## config.mk

```make
export PLATFORM = ihp-sg13g2
export DESIGN_NAME = clint_mh
export DESIGN_NICKNAME = d
export VERILOG_FILES = /design/src/rtl/clint_mh.sv
export SDC_FILE = /design/constraint.sdc
export NUM_CORES = 1
export LEC_CHECK = 0
export BUFFER_PORTS_ARGS = -buffer_cell sg13g2_buf_2
export CORE_MARGIN = 24
export CORE_UTILIZATION = 50
export CTS_CLUSTER_SIZE = 5
export DETAILED_ROUTE_END_ITERATION = 8
export PLACE_DENSITY = 0.67
export SETUP_SLACK_MARGIN = 0.2
export SYNTH_ARGS = -nofsm -noshare
export SYNTH_HDL_FRONTEND = slang
export SYNTH_SLANG_ARGS = --single-unit
```

## constraint.sdc

```tcl
create_clock -name clk -period 2.3 [get_ports clk]
set_clock_uncertainty 0.2 [all_clocks]
set_input_delay 0.23 -clock clk [delete_from_list [all_inputs] [get_ports clk]]
set_output_delay 0.23 -clock clk [all_outputs]
set_load 0.01 [all_outputs]
```

## src/rtl/clint_mh.sv

```systemverilog
// Multi-hart CLINT: prescaled 64-bit mtime, per-hart mtimecmp and msip,
// registered single-entry response channel with SLVERR on unmapped words.
module clint_mh #(
   parameter int NHART    = 2,
   parameter int TICK_DIV = 1
) (
   input  logic             clk,
   input  logic             rst,
   input  logic             valid_i,
   input  logic             req_i,
   input  logic [63:0]      addr_i,
   input  logic [63:0]      data_write_i,
   input  logic [7:0]       wstrb_i,
   output logic             ready_o,
   output logic             resp_valid_o,
   input  logic             resp_ready_i,
   output logic [63:0]      data_read_o,
   output logic [1:0]       resp_o,
   output logic [NHART-1:0] time_irq_o,
   output logic [NHART-1:0] sip_o
);
   localparam int PW = (TICK_DIV > 1) ? $clog2(TICK_DIV) : 1;
   localparam logic [PW-1:0] PMAX = PW'(TICK_DIV - 1);

   logic [63:0]      mtime;
   logic [63:0]      mtimecmp [NHART];
   logic [NHART-1:0] msip;
   logic [NHART-1:0] tirq;
   logic [PW-1:0]    pcnt;
   logic             resp_valid;
   logic [63:0]      rdata;
   logic [1:0]       resp;

   logic [63:0] bmask;
   logic [63:0] rd;
   logic [2:0]  sip_w;
   logic [3:0]  cmp_h;
   logic        sel_sip, sel_cmp, sel_time, mapped;
   logic        accept, wr, tick;
   logic        unused_addr;

   assign unused_addr = ^{addr_i[63:16], addr_i[2:0]};

   assign sip_w = addr_i[5:3];
   assign cmp_h = addr_i[6:3];

   // A msip word holds two harts; it is mapped if its lower lane exists.
   assign sel_sip  = (addr_i[15:6] == '0) && (int'(sip_w) * 2 < NHART);
   assign sel_cmp  = (addr_i[15:7] == 9'h080) && (int'(cmp_h) < NHART);
   assign sel_time = (addr_i[15:3] == 13'h17FF);
   assign mapped   = sel_sip || sel_cmp || sel_time;

   assign ready_o = !resp_valid || resp_ready_i;
   assign accept  = valid_i && ready_o;
   assign wr      = accept && req_i && mapped;
   assign tick    = (pcnt == PMAX);

   always_comb begin
      bmask = '0;
      for (int i = 0; i < 8; i++)
         bmask[i*8 +: 8] = {8{wstrb_i[i]}};
   end

   always_comb begin
      rd = '0;
      for (int h = 0; h < NHART; h++) begin
         if (sel_sip && int'(sip_w) == h / 2) begin
            if (h % 2 == 0) rd[0] = msip[h];
            else            rd[32] = msip[h];
         end
         if (sel_cmp && int'(cmp_h) == h)
            rd = mtimecmp[h];
      end
      if (sel_time)
         rd = mtime;
   end

   always_ff @(posedge clk) begin
      if (rst) begin
         mtime      <= '0;
         pcnt       <= '0;
         msip       <= '0;
         tirq       <= '0;
         resp_valid <= 1'b0;
         rdata      <= '0;
         resp       <= 2'b00;
         for (int h = 0; h < NHART; h++)
            mtimecmp[h] <= '1;
      end else begin
         // An mtime write replaces the tick and restarts the prescaler.
         if (wr && sel_time) begin
            mtime <= (mtime & ~bmask) | (data_write_i & bmask);
            pcnt  <= '0;
         end else if (tick) begin
            mtime <= mtime + 64'd1;
            pcnt  <= '0;
         end else begin
            pcnt <= pcnt + PW'(1);
         end
         for (int h = 0; h < NHART; h++) begin
            tirq[h] <= (mtime >= mtimecmp[h]);
            if (wr && sel_cmp && int'(cmp_h) == h)
               mtimecmp[h] <= (mtimecmp[h] & ~bmask)
                            | (data_write_i & bmask);
            if (wr && sel_sip && int'(sip_w) == h / 2) begin
               if (h % 2 == 0) begin
                  if (wstrb_i[0]) msip[h] <= data_write_i[0];
               end else begin
                  if (wstrb_i[4]) msip[h] <= data_write_i[32];
               end
            end
         end
         if (accept) begin
            resp_valid <= 1'b1;
            rdata      <= (req_i || !mapped) ? 64'd0 : rd;
            resp       <= mapped ? 2'b00 : 2'b10;
         end else if (resp_ready_i) begin
            resp_valid <= 1'b0;
         end
      end
   end

   assign resp_valid_o = resp_valid;
   assign data_read_o  = rdata;
   assign resp_o       = resp;
   assign time_irq_o   = tirq;
   assign sip_o        = msip;

endmodule

```

## ihp-sg13g2_excerpts/config.mk

```make
# Excerpt of ihp-sg13g2/config.mk
# The design's config.mk overrides what is set with ?=.
export DONT_USE_CELLS += \
sg13g2_lgcp_1 \
sg13g2_sighold \
sg13g2_slgcp_1 \
sg13g2_dfrbp_2
export IO_PLACER_V ?= Metal2
export IO_PLACER_H ?= Metal3
export CORE_MARGIN ?= 17.5
export PLACE_DENSITY ?= 0.65
export MIN_ROUTING_LAYER    ?= Metal2
export MAX_ROUTING_LAYER    ?= Metal5
```

## ihp-sg13g2_excerpts/tech.lef

```lef
# Excerpt of ihp-sg13g2/lef/sg13g2_tech.lef
LAYER Metal2
  TYPE ROUTING ;
  DIRECTION VERTICAL ;
  PITCH 0.48 ;
  WIDTH 0.20 ;
END Metal2
LAYER Metal3
  TYPE ROUTING ;
  DIRECTION HORIZONTAL ;
  PITCH 0.42 ;
  WIDTH 0.20 ;
END Metal3
LAYER Metal4
  TYPE ROUTING ;
  DIRECTION VERTICAL ;
  PITCH 0.48 ;
  WIDTH 0.20 ;
END Metal4
LAYER Metal5
  TYPE ROUTING ;
  DIRECTION HORIZONTAL ;
  PITCH 0.42 ;
  WIDTH 0.20 ;
END Metal5
# Excerpt of ihp-sg13g2/lef/sg13g2_stdcell.lef
SITE CoreSite
  CLASS CORE ;
  SIZE 0.48 BY 3.78 ;
END CoreSite
```

## ihp-sg13g2_excerpts/setRC.tcl

```tcl
# Excerpt of ihp-sg13g2/setRC.tcl
# Resistance in kohm and capacitance in pF, per um of wire. Final timing uses extracted values instead.
set_layer_rc -layer Metal2 -resistance 2.53519E-03 -capacitance 1.69121E-04
set_layer_rc -layer Metal3 -resistance 1.54329E-03 -capacitance 1.82832E-04
set_layer_rc -layer Metal4 -resistance 6.31424E-04 -capacitance 1.66454E-04
set_layer_rc -layer Metal5 -resistance 6.84051E-04 -capacitance 8.57431E-05
set_wire_rc -signal -resistance 2.07259E-03 -capacitance 1.73072E-04
set_wire_rc -clock -resistance 2.48603E-03 -capacitance 1.44812E-04
```

## ihp-sg13g2_excerpts/cells.lib

```liberty
/* Excerpt of the cell library that the flow read, with its values unchanged. It holds, for a
   selection of cell families, the type with the most instances after synthesis (run 1). Some cells
   of the worst setup path after synthesis (run 1) are included. Delay tables are given for some
   arcs of that path. Other cells, attributes and tables are omitted. */
/* ihp-sg13g2/lib/sg13g2_stdcell_typ_1p20V_25C.lib */
library (sg13g2_stdcell_typ_1p20V_25C) {
  delay_model : table_lookup;
  capacitive_load_unit (1,pf);
  leakage_power_unit : "1pW";
  time_unit : "1ns";
  voltage_unit : "1V";
  nom_temperature : 25;
  nom_voltage : 1.2;
  operating_conditions (sg13g2_stdcell_typ_1p20V_25C) {
    process : 1;
    temperature : 25;
    voltage : 1.2;
  }
  lu_table_template (TIMING_DELAY_7x7ds1) {
    variable_1 : input_net_transition;
    variable_2 : total_output_net_capacitance;
  }
  cell (sg13g2_a21oi_1) {
    area : 9.072;
    cell_leakage_power : 114.477;
    pin (Y) {
      direction : "output";
      function : "!((A1*A2)+B1)";
    }
    pin (A1) {
      direction : "input";
      capacitance : 0.00301392;
    }
    pin (A2) {
      direction : "input";
      capacitance : 0.00304949;
    }
    pin (B1) {
      direction : "input";
      capacitance : 0.00287829;
    }
  }
  cell (sg13g2_buf_1) {
    area : 7.2576;
    cell_leakage_power : 110.317;
    pin (X) {
      direction : "output";
      function : "A";
    }
    pin (A) {
      direction : "input";
      capacitance : 0.00226339;
    }
  }
  cell (sg13g2_dfrbpq_1) {
    area : 48.9888;
    cell_leakage_power : 510.516;
    pin (Q) {
      direction : "output";
      function : "IQ";
      timing () {
        related_pin : "CLK";
        timing_sense : non_unate;
        timing_type : rising_edge;
        cell_rise (TIMING_DELAY_7x7ds1) {
          index_1 ("0.0186, 0.0966, 0.174, 0.3294, 0.6408, 1.263, 2.5074");
          index_2 ("0.001, 0.0234, 0.039, 0.0648, 0.108, 0.18, 0.3");
          values ( \
            "0.156312, 0.221556, 0.264872, 0.336742, 0.456284, 0.655461, 0.98727", \
            "0.193883, 0.259702, 0.303134, 0.374646, 0.494267, 0.693571, 1.02603", \
            "0.219552, 0.28525, 0.328671, 0.400172, 0.519756, 0.718981, 1.05283", \
            "0.258003, 0.323679, 0.367198, 0.438686, 0.558207, 0.75734, 1.0894", \
            "0.313349, 0.378983, 0.422406, 0.494019, 0.613563, 0.812697, 1.14462", \
            "0.389671, 0.455303, 0.498808, 0.570266, 0.689911, 0.889149, 1.22102", \
            "0.492522, 0.55849, 0.601935, 0.673454, 0.793027, 0.992345, 1.32417" \
          );
        }
      }
    }
    pin (CLK) {
      direction : "input";
      capacitance : 0.00276968;
    }
    pin (D) {
      direction : "input";
      capacitance : 0.00141962;
    }
    pin (RESET_B) {
      direction : "input";
      capacitance : 0.00508666;
    }
    ff (IQ,IQN) {
      clear : "RESET_B'";
      clocked_on : "CLK";
      next_state : "D";
    }
  }
  cell (sg13g2_nand3_1) {
    area : 9.072;
    cell_leakage_power : 87.1848;
    pin (Y) {
      direction : "output";
      function : "!(A*B*C)";
    }
    pin (A) {
      direction : "input";
      capacitance : 0.00287977;
    }
    pin (B) {
      direction : "input";
      capacitance : 0.00300949;
    }
    pin (C) {
      direction : "input";
      capacitance : 0.00297917;
    }
  }
  cell (sg13g2_nand4_1) {
    area : 10.8864;
    pin (Y) {
      direction : "output";
      function : "!(A*B*C*D)";
      timing () {
        related_pin : "D";
        timing_sense : negative_unate;
        timing_type : combinational;
        cell_fall (TIMING_DELAY_7x7ds1) {
          index_1 ("0.0186, 0.0966, 0.174, 0.3294, 0.6408, 1.263, 2.5074");
          index_2 ("0.001, 0.0234, 0.039, 0.0648, 0.108, 0.18, 0.3");
          values ( \
            "0.0829563, 0.26089, 0.383439, 0.585524, 0.924268, 1.4886, 2.429", \
            "0.108794, 0.289985, 0.412895, 0.615797, 0.954387, 1.51909, 2.45905", \
            "0.1265, 0.313436, 0.436884, 0.639755, 0.978807, 1.54337, 2.48389", \
            "0.15249, 0.354015, 0.480567, 0.684932, 1.02435, 1.58912, 2.53059", \
            "0.187634, 0.422377, 0.557601, 0.77073, 1.11463, 1.68012, 2.62139", \
            "0.228723, 0.531543, 0.685669, 0.918641, 1.28188, 1.86062, 2.80524", \
            "0.284925, 0.693449, 0.885356, 1.15815, 1.56272, 2.18255, 3.1595" \
          );
        }
      }
    }
    pin (A) {
      direction : "input";
      capacitance : 0.00287103;
    }
    pin (B) {
      direction : "input";
      capacitance : 0.00301034;
    }
    pin (C) {
      direction : "input";
      capacitance : 0.00302907;
    }
    pin (D) {
      direction : "input";
      capacitance : 0.00299934;
    }
  }
  cell (sg13g2_nor2_1) {
    area : 7.2576;
    cell_leakage_power : 82.9235;
    pin (Y) {
      direction : "output";
      function : "!(A+B)";
    }
    pin (A) {
      direction : "input";
      capacitance : 0.00304068;
    }
    pin (B) {
      direction : "input";
      capacitance : 0.00291906;
    }
  }
}
```

### Use of the excerpt's cells after synthesis (run 1)

Instances and area
* dfrbpq_1: count 263, total area 12884.1 um2
* nand3_1: count 224, total area 2032.1 um2
* buf_1: count 197, total area 1429.7 um2
* nor2_1: count 189, total area 1371.7 um2
* a21oi_1: count 125, total area 1134.0 um2
* nand4_1: count 30, total area 326.6 um2
* other types (30): count 1130, total area 11573.0 um2
* all cells: count 2158, total area 30751.2 um2

### Cell delays on the worst setup path before layout (run 1)

Ideal clock, no wire load.

* kind: flip-flop to flip-flop
* launch clock arrival: 0.0000 ns

Arc by arc
* dfrbpq_1: pins CLK->Q, edges rise->rise, input slew 0.0000 ns, load 0.0173 pF, arc delay 0.1948 ns, output arrival 0.1948 ns
* buf_16: pins A->X, edges rise->rise, input slew 0.0798 ns, load 0.0236 pF, arc delay 0.0901 ns, output arrival 0.2849 ns
* nand4_1: pins D->Y, edges rise->fall, input slew 0.0228 ns, load 0.0106 pF, arc delay 0.1605 ns, output arrival 0.4454 ns
* nor4_2: pins D->Y, edges fall->rise, input slew 0.1518 ns, load 0.0062 pF, arc delay 0.1318 ns, output arrival 0.5772 ns
* nand4_1: pins B->Y, edges rise->fall, input slew 0.1291 ns, load 0.0036 pF, arc delay 0.1263 ns, output arrival 0.7036 ns
* buf_4: pins A->X, edges fall->fall, input slew 0.0891 ns, load 0.0145 pF, arc delay 0.1058 ns, output arrival 0.8094 ns
* nor4_2: pins A->Y, edges fall->rise, input slew 0.0286 ns, load 0.0139 pF, arc delay 0.1918 ns, output arrival 1.0012 ns
* and4_1: pins D->X, edges rise->rise, input slew 0.1849 ns, load 0.0113 pF, arc delay 0.2291 ns, output arrival 1.2304 ns
* buf_8: pins A->X, edges rise->rise, input slew 0.0716 ns, load 0.0295 pF, arc delay 0.0929 ns, output arrival 1.3232 ns
* nand3_1: pins C->Y, edges rise->fall, input slew 0.0305 ns, load 0.0050 pF, arc delay 0.0854 ns, output arrival 1.4086 ns
* mux2_1: pins S->X, edges fall->rise, input slew 0.0742 ns, load 0.0058 pF, arc delay 0.1540 ns, output arrival 1.5626 ns
* nor2_2: pins B->Y, edges rise->fall, input slew 0.0431 ns, load 0.0014 pF, arc delay 0.0264 ns, output arrival 1.5890 ns

* data arrival time: 1.5890 ns
* required time: 1.9788 ns
* setup slack: 0.3898 ns

==> metrics, run 1 <==
switch share 16.15%; TritonCTS clock tree done; Vert. Die Dim 296.0 microns; DR WL Metal3 30.39 mm; max_slew headroom 82.49%; die extent in x 296.0 microns; fin crit share 88.28%; Top Ports 213; Combinational Power Share 3.5%; Clock Path Buffers 3; NetSw 1.896 mW; Layout Area Growth over Synthesis 23.14%; final setup vio count 0; Final ANT Viol Nets 0; number of port buffers 160; Design Power 11.74 mW; Hold Startpoint data_read_o[25]$_SDFFE_PP0P_; Synth Register Bits 263; Leak 1593 nW; Worst EP required 2310 ps; DP Wirelength 56.98 mm; FMAX 492.5 MHz; Routed WL 72.63 mm; Critical Path Max Stage Delay 390 ps; DR WL Metal4 3.342 mm; Worst path slowest cell dlygate4sd3_1; Crit. Startpoint valid_i; Vias 16521; total gr overflow 0; H-Tree Level Count 3; DRT Metal2 WL 38.85 mm; yosys warns 1; Worst EP arrival 2040 ps; WL per Instance 26.66 microns; count of pins over their slew limit 0; critical path endpoint category register; Tapcells 0; clock latency on the worst-skew pair 330 ps; filler cell count 3191; worst min path class register to register; max-fanout violation count 0; Reg area 12900 sq um; Seq/Total Area, Yosys 41.90%; largest net degree at the start of global routing 9; # diodes 0; pwr dens 310.0 nW/um^2; Die Area 87620 sq um; Cells after Synth 2158; layout cell share with drive strength beyond 1 11.27%; Int Pwr 9.844 mW; Total GRT Usage 10.45%; RSZ-0062 raised after global routing true; initial DRC count 1035; CP Max Fanout 8; outcome complete, no violations; Placer Congestion 0.5064; startpoint types primary input; most used cell, CP buf_2; Unique masters post-synth 36; Final min period 2030 ps; crit path kind primary input to register; initial antenna violation count 0; # nets final 2863; CP Cell Sequence dlygate4sd3_1 -> buf_2 -> nand3_1 -> buf_4 -> nor4_1 -> buf_2 -> buf_2 -> buf_2 -> nand3_1 -> dlygate4sd3_1 -> nand3_1; first-pass GRT wire length 110.9 mm; Vias per Instance 6.065; Flop pwr share 50.2%; VDD IR max 6020 uV; Mean Syn Cell Area 14.25 sq um; Clk pwr share 46.3%; Max-Cap Viols 0; Reg-to-Reg Start mtime[22]$_SDFFE_PP0P_; Initial Util 51.33%; Inst Count DP 2555; # clock sinks 263; iteration count of the initial detailed-routing pass 5; # rows 64; vias in the first global route 16274; total negative slack 0 ps; CTS buffer count 62; Synth Cell Area 30750 sq um; Multi-input gate area 15190 sq um; worst-margin pin slew 439.0 ps; Top FF cell, synth dfrbpq_1; Root Buffer buf_8; clock slew at reported path FFs 20 ps; Remaining DRCs 0; Core ar. 59920 sq um; Final Hold Vio Count 0; Post-Layout Cell Count 2724
-- cells in the mapped netlist (all sizes together), types with 21 or more instances --
| cell | n | area [sq um] |
|---|---|---|
| mux2 | 63 | 1143 |
| inv | 60 | 326.6 |
| buf | 256 | 2382 |
| nand3 | 224 | 2032 |
| nor2 | 192 | 1404 |
| nor2b | 91 | 825.6 |
| a22oi | 76 | 824.5 |
| nand2b | 150 | 1361 |
| a21oi | 125 | 1134 |
| nor3 | 68 | 653.2 |
| nor4 | 54 | 631.4 |
| nand4 | 30 | 326.6 |
| dfrbpq | 263 | 12880 |
| a221oi | 44 | 638.7 |
| nand2 | 216 | 1575 |
| xor2 | 21 | 304.8 |
| o21ai | 121 | 1098 |
| and2 | 34 | 308.4 |
-- path summary, 6_finish.rpt --
| check | endpoint | slack (ps) | cells after the start |
|---|---|---|---|
| worst max register to register | mtime[43]$_SDFFE_PP0P_ | 310 | 11 |
| worst min register to register | data_read_o[25]$_SDFFE_PP0P_ | 100 | 2 |
| worst min-delay path | data_read_o[25]$_SDFFE_PP0P_ | 100 | 2 |
| worst max-delay path | mtimecmp[0][121]$_SDFFCE_PN1P_ | 270 | 11 |
-- what timing repair did --
item / in CTS / in global routing
setup buffers: 3 / 22
endpoints found under the setup margin: 9 / 44
gates resized for setup: 1 / 22
hold endpoints to repair: 193 / 0
hold buffers: 78 / 0
pin swaps: 3 / 18
-- critical path: cells and delay by family --
family / cells / cell delay (ps)
AND/OR/NAND/NOR: 4 / 410
buffers and inverters: 7 / 1390
-- cells by family after synthesis --
family                    count (synthesis)  synth area share (%)
AOI/OAI and AO/OA                       370                 12.18
xor gates and xnor gates                 38                 1.794
muxes                                    63                 3.717
DFF                                     263                 41.90
other                                     2               0.04720
and+or+nand+nor                        1106                 31.55
buffers and inverters                   316                 8.809
-- per-stage QoR --
step | utilization [%] | hold WS [ps] | cell area, sq um | setup slack, ps
after floorplan | - | 95.30 | 32660 | 389.8
after global placement | 56.01 | 91.80 | 33560 | 171.4
after CTS | 62.79 | 61.72 | 37620 | 221.6
after global routing | 63.20 | 113.9 | 37870 | 132.0
after detailed placement | 56.01 | 95.94 | 33560 | 134.3
final | 63.20 | 101.3 | 37870 | 269.6
-- final cells by class --
type | count | area share [%]
Multi-Input combinational cell | 1577 | 40.10
Sequential cell | 263 | 34.06
Clock inverter | 1 | 0.01916
Tie cell | 265 | 5.079
Inverter | 60 | 0.8672
Clock buffer | 65 | 7.268
Timing Repair Buffer | 493 | 12.61
-- metal layers --
layer / vias up / part of all wire (%) / global-route usage (%)
Metal4: 8 / 4.6 / 0.1305
Metal3: 560 / 42 / 15.93
Metal1: 8478 / - / -
Metal5: - / 0.070 / 0
Metal2: 7475 / 53 / 26.89
-- layout by cell type, fill, tap and decap left out, drive strengths merged, types with 4 or more instances in the layout --
master and instances:
a21oi 125, xor2 21, a21o 4, and4 9, nor2b 91, mux2 63, nor3 68, nand2b 150
and3 17, nand3b 7, inv 61, a221oi 44, nor4 54, nor2 192, xnor2 17, tiehi 263
nand2 216, dfrbpq 263, nand4 30, a22oi 76, and2 34, o21ai 121, dlygate4sd3 78, or2 9
buf 480, nand3 224
-- power groups by stage --
stage	combinational [mW]	sequential (mW)	clock (mW)
after floorplan	0.180	5.93	0
after global placement	0.321	5.93	0
after detailed placement	0.325	5.93	0
after CTS	0.406	5.89	5.47
after global routing	0.457	5.89	5.66
final	0.417	5.89	5.44
-- flip-flops by register name (all words and copies together) (netlist names) --
name and flops:
time_irq_o 2, pcnt 1, resp_o 1, mtimecmp 128, data_read_o 64, mtime 64
sip_o 2, resp_valid_o 1
No activity file was read; power rests on OpenSTA's default activity.
==> inputs of run 2 (changes only) <==
GPL_ROUTABILITY_DRIVEN = 0   (was not set)
MAX_ROUTING_LAYER = Metal4   (was not set)
==> metrics, run 2 (same netlist as run 1, synthesis figures left out) <==
Final min period 2039 ps (+8.514 ps); Vert. Die Dim 296.0 microns (unchanged); Vias per Instance 6.039 (-0.43%); CTS buffer count 62 (unchanged); Clock Path Buffers 3 (unchanged); Final ANT Viol Nets 0 (unchanged); total negative slack 0 ps (unchanged); FMAX 490.5 MHz (-0.42%); Final Hold Vio Count 0 (unchanged); layout cell share with drive strength beyond 1 11.09% (-0.18 points); Critical Path Max Stage Delay 350 ps (-40 ps); # rows 64 (unchanged); switch share 16.13% (-0.020 points); Core Util, Final 63.19% (about the same); Max-Cap Viols 0 (unchanged); Worst EP required 2300 ps (about the same); Reg with most FFs mtimecmp; final setup vio count 0 (unchanged); count of pins over their slew limit 0 (unchanged); DR WL Metal4 3.175 mm (-5.0%); leading cell types in the layout, fill and taps excluded tiehi (263), dfrbpq_1 (260), nand3_1 (224); leading cell type in the layout, fill and taps excluded tiehi; # clock sinks 263 (unchanged); worst-margin pin slew 426.5 ps (-12.47 ps); Combinational Power Share 3.5% (about the same); pwr dens 310.0 nW/um^2 (about the same); first-pass GRT wire length 111.3 mm (+0.30%); Core ar. 59920 sq um (unchanged); WL per Instance 26.68 microns (about the same); Remaining DRCs 0 (unchanged); Routed WL 72.63 mm (about the same); filler cell count 3189 (-0.063%); max reg flops 128 (unchanged); startpoint types primary input; critical path endpoint category register; iteration count of the initial detailed-routing pass 5 (unchanged); outcome complete, no violations; CP Max Fanout 8 (unchanged); Clk pwr share 46.3% (about the same); # diodes 0 (unchanged); RSZ-0062 raised after global routing true; Leak 1594 nW (about the same); total gr overflow 0 (unchanged); fin crit share 88.65% (+0.37 points); Flop pwr share 50.2% (about the same); max_slew headroom 82.99% (+0.50 points); H-Tree Level Count 3 (unchanged); initial antenna violation count 0 (unchanged); TritonCTS clock tree done; DRT Metal2 WL 39.02 mm (+0.43%); Tapcells 0 (unchanged); initial DRC count 1077 (+4.1%); Top Ports 213 (unchanged); Worst EP arrival 2030 ps (about the same); Layout Area Growth over Synthesis 23.12% (about the same); most used cell, CP buf_2; fin area 37860 sq um (about the same); VDD IR max 5908 uV (-1.9%); reg-to-reg endpoint mtime[42]$_SDFFE_PP0P_; Worst path slowest cell dlygate4sd3_1; dpl cell area 33560 sq um (unchanged); max-fanout violation count 0 (unchanged); Worst Reg-to-Reg Cells 11 (unchanged); DR WL Metal3 30.44 mm (+0.17%); r2r setup slk 300 ps (about the same); clock slew at reported path FFs 20 ps (about the same); Total GRT Usage 14.46% (+4.0 points); Critical Path Sink mtime[26]$_SDFFE_PP0P_; crit path kind primary input to register; Reg-to-Reg Start mtime[21]$_SDFFE_PP0P_; # nets final 2861 (-0.070%); die extent in x 296.0 microns (unchanged); vias in the first global route 16392 (+0.73%); CP Cell Sequence dlygate4sd3_1 -> buf_2 -> nand3_1 -> buf_1 -> nor4_2 -> buf_2 -> buf_2 -> buf_1 -> buf_2 -> and2_1 -> a22oi_1 -> a21oi_1; clock latency on the worst-skew pair 330 ps (about the same); Root Buffer buf_8; DP Worst Slack 134.3 ps (unchanged); Initial Util 51.33% (unchanged); Vias 16438 (-0.50%); final worst slack 261.1 ps (-8.514 ps); Crit. Startpoint valid_i; Die Area 87620 sq um (unchanged); largest net degree at the start of global routing 9 (unchanged); worst min path class register to register; NetSw 1.893 mW (-0.15%); Int Pwr 9.843 mW (about the same); number of port buffers 160 (unchanged); DP Wirelength 56.98 mm (unchanged)
run 2: cell count changes in the layout (fill, tap and decap cells not counted), sizes merged:
cell,change
buf,-2
run 2: area by class of cell:
type | instances | area [sq um] | area share (%)
multi-input combinational | 1577 | 15190 | 40.13
sequential | 263 | 12890 | 34.04
timing repair buffer | 491 | 4770 | 12.60
clock buffer | 65 | 2752 | 7.269
tie | 265 | 1923 | 5.079
inverter | 60 | 328.4 | 0.8673
clock inverter | 1 | 7.258 | 0.01917
run 2: per-layer routing:
metal	vias up	track usage (%)	share of wire, %
Metal1	8462	-	-
Metal2	7436	26.95	54
Metal3	540	15.93	42
Metal4	0	0.1112	4.4
Metal5	-	-	0
run 2: stage by stage:
stage	hold WS, ps	total power [mW]	cells
CTS	61.72	11.76	2702
global placement	91.80	6.250	2555
finish	101.0	11.74	2722
detailed placement	95.94	6.255	2555
floorplan	95.30	6.106	2421
global route	113.9	12.00	2722
run 2: power by group through the flow:
stage | clock network, mW | logic (mW) | registers, mW
after floorplan | 0 | 0.180 | 5.93
after global placement | 0 | 0.321 | 5.93
after detailed placement | 0 | 0.325 | 5.93
after CTS | 5.47 | 0.406 | 5.89
after global routing | 5.66 | 0.457 | 5.89
final | 5.43 | 0.416 | 5.89
run 2: how the worst min path moves through the flow:
stage | startpoint | end | slack [ps] | cells past startpoint
after floorplan | mtimecmp[0][13]$_SDFFCE_PN1P_ | mtimecmp[0][13]$_SDFFCE_PN1P_ | 100 | 2
after global placement | data_read_o[43]$_SDFFE_PP0P_ | data_read_o[43]$_SDFFE_PP0P_ | 90 | 2
after detailed placement | data_read_o[40]$_SDFFE_PP0P_ | data_read_o[40]$_SDFFE_PP0P_ | 100 | 2
after CTS | req_i | sip_o[1]$_SDFFE_PP0P_ | 60 | 5
after global routing | data_read_o[48]$_SDFFE_PP0P_ | data_read_o[48]$_SDFFE_PP0P_ | 110 | 2
final | data_read_o[25]$_SDFFE_PP0P_ | data_read_o[25]$_SDFFE_PP0P_ | 100 | 2
run 2: repair_timing:
item / in CTS / in global routing
hold buffers: 78 / 0
gates cloned: 0 / 0
pin swaps: 3 / 17
setup buffers: 3 / 20
hold endpoints to repair: 193 / 0
resized for setup: 1 / 17
setup endpoints to repair: 9 / 44
run 2: worst max-delay path, delay by kind of cell:
kind | cells | cell delay, ps
buf+inv | 7 | 1180
simple gates | 3 | 430
compound gates | 2 | 190
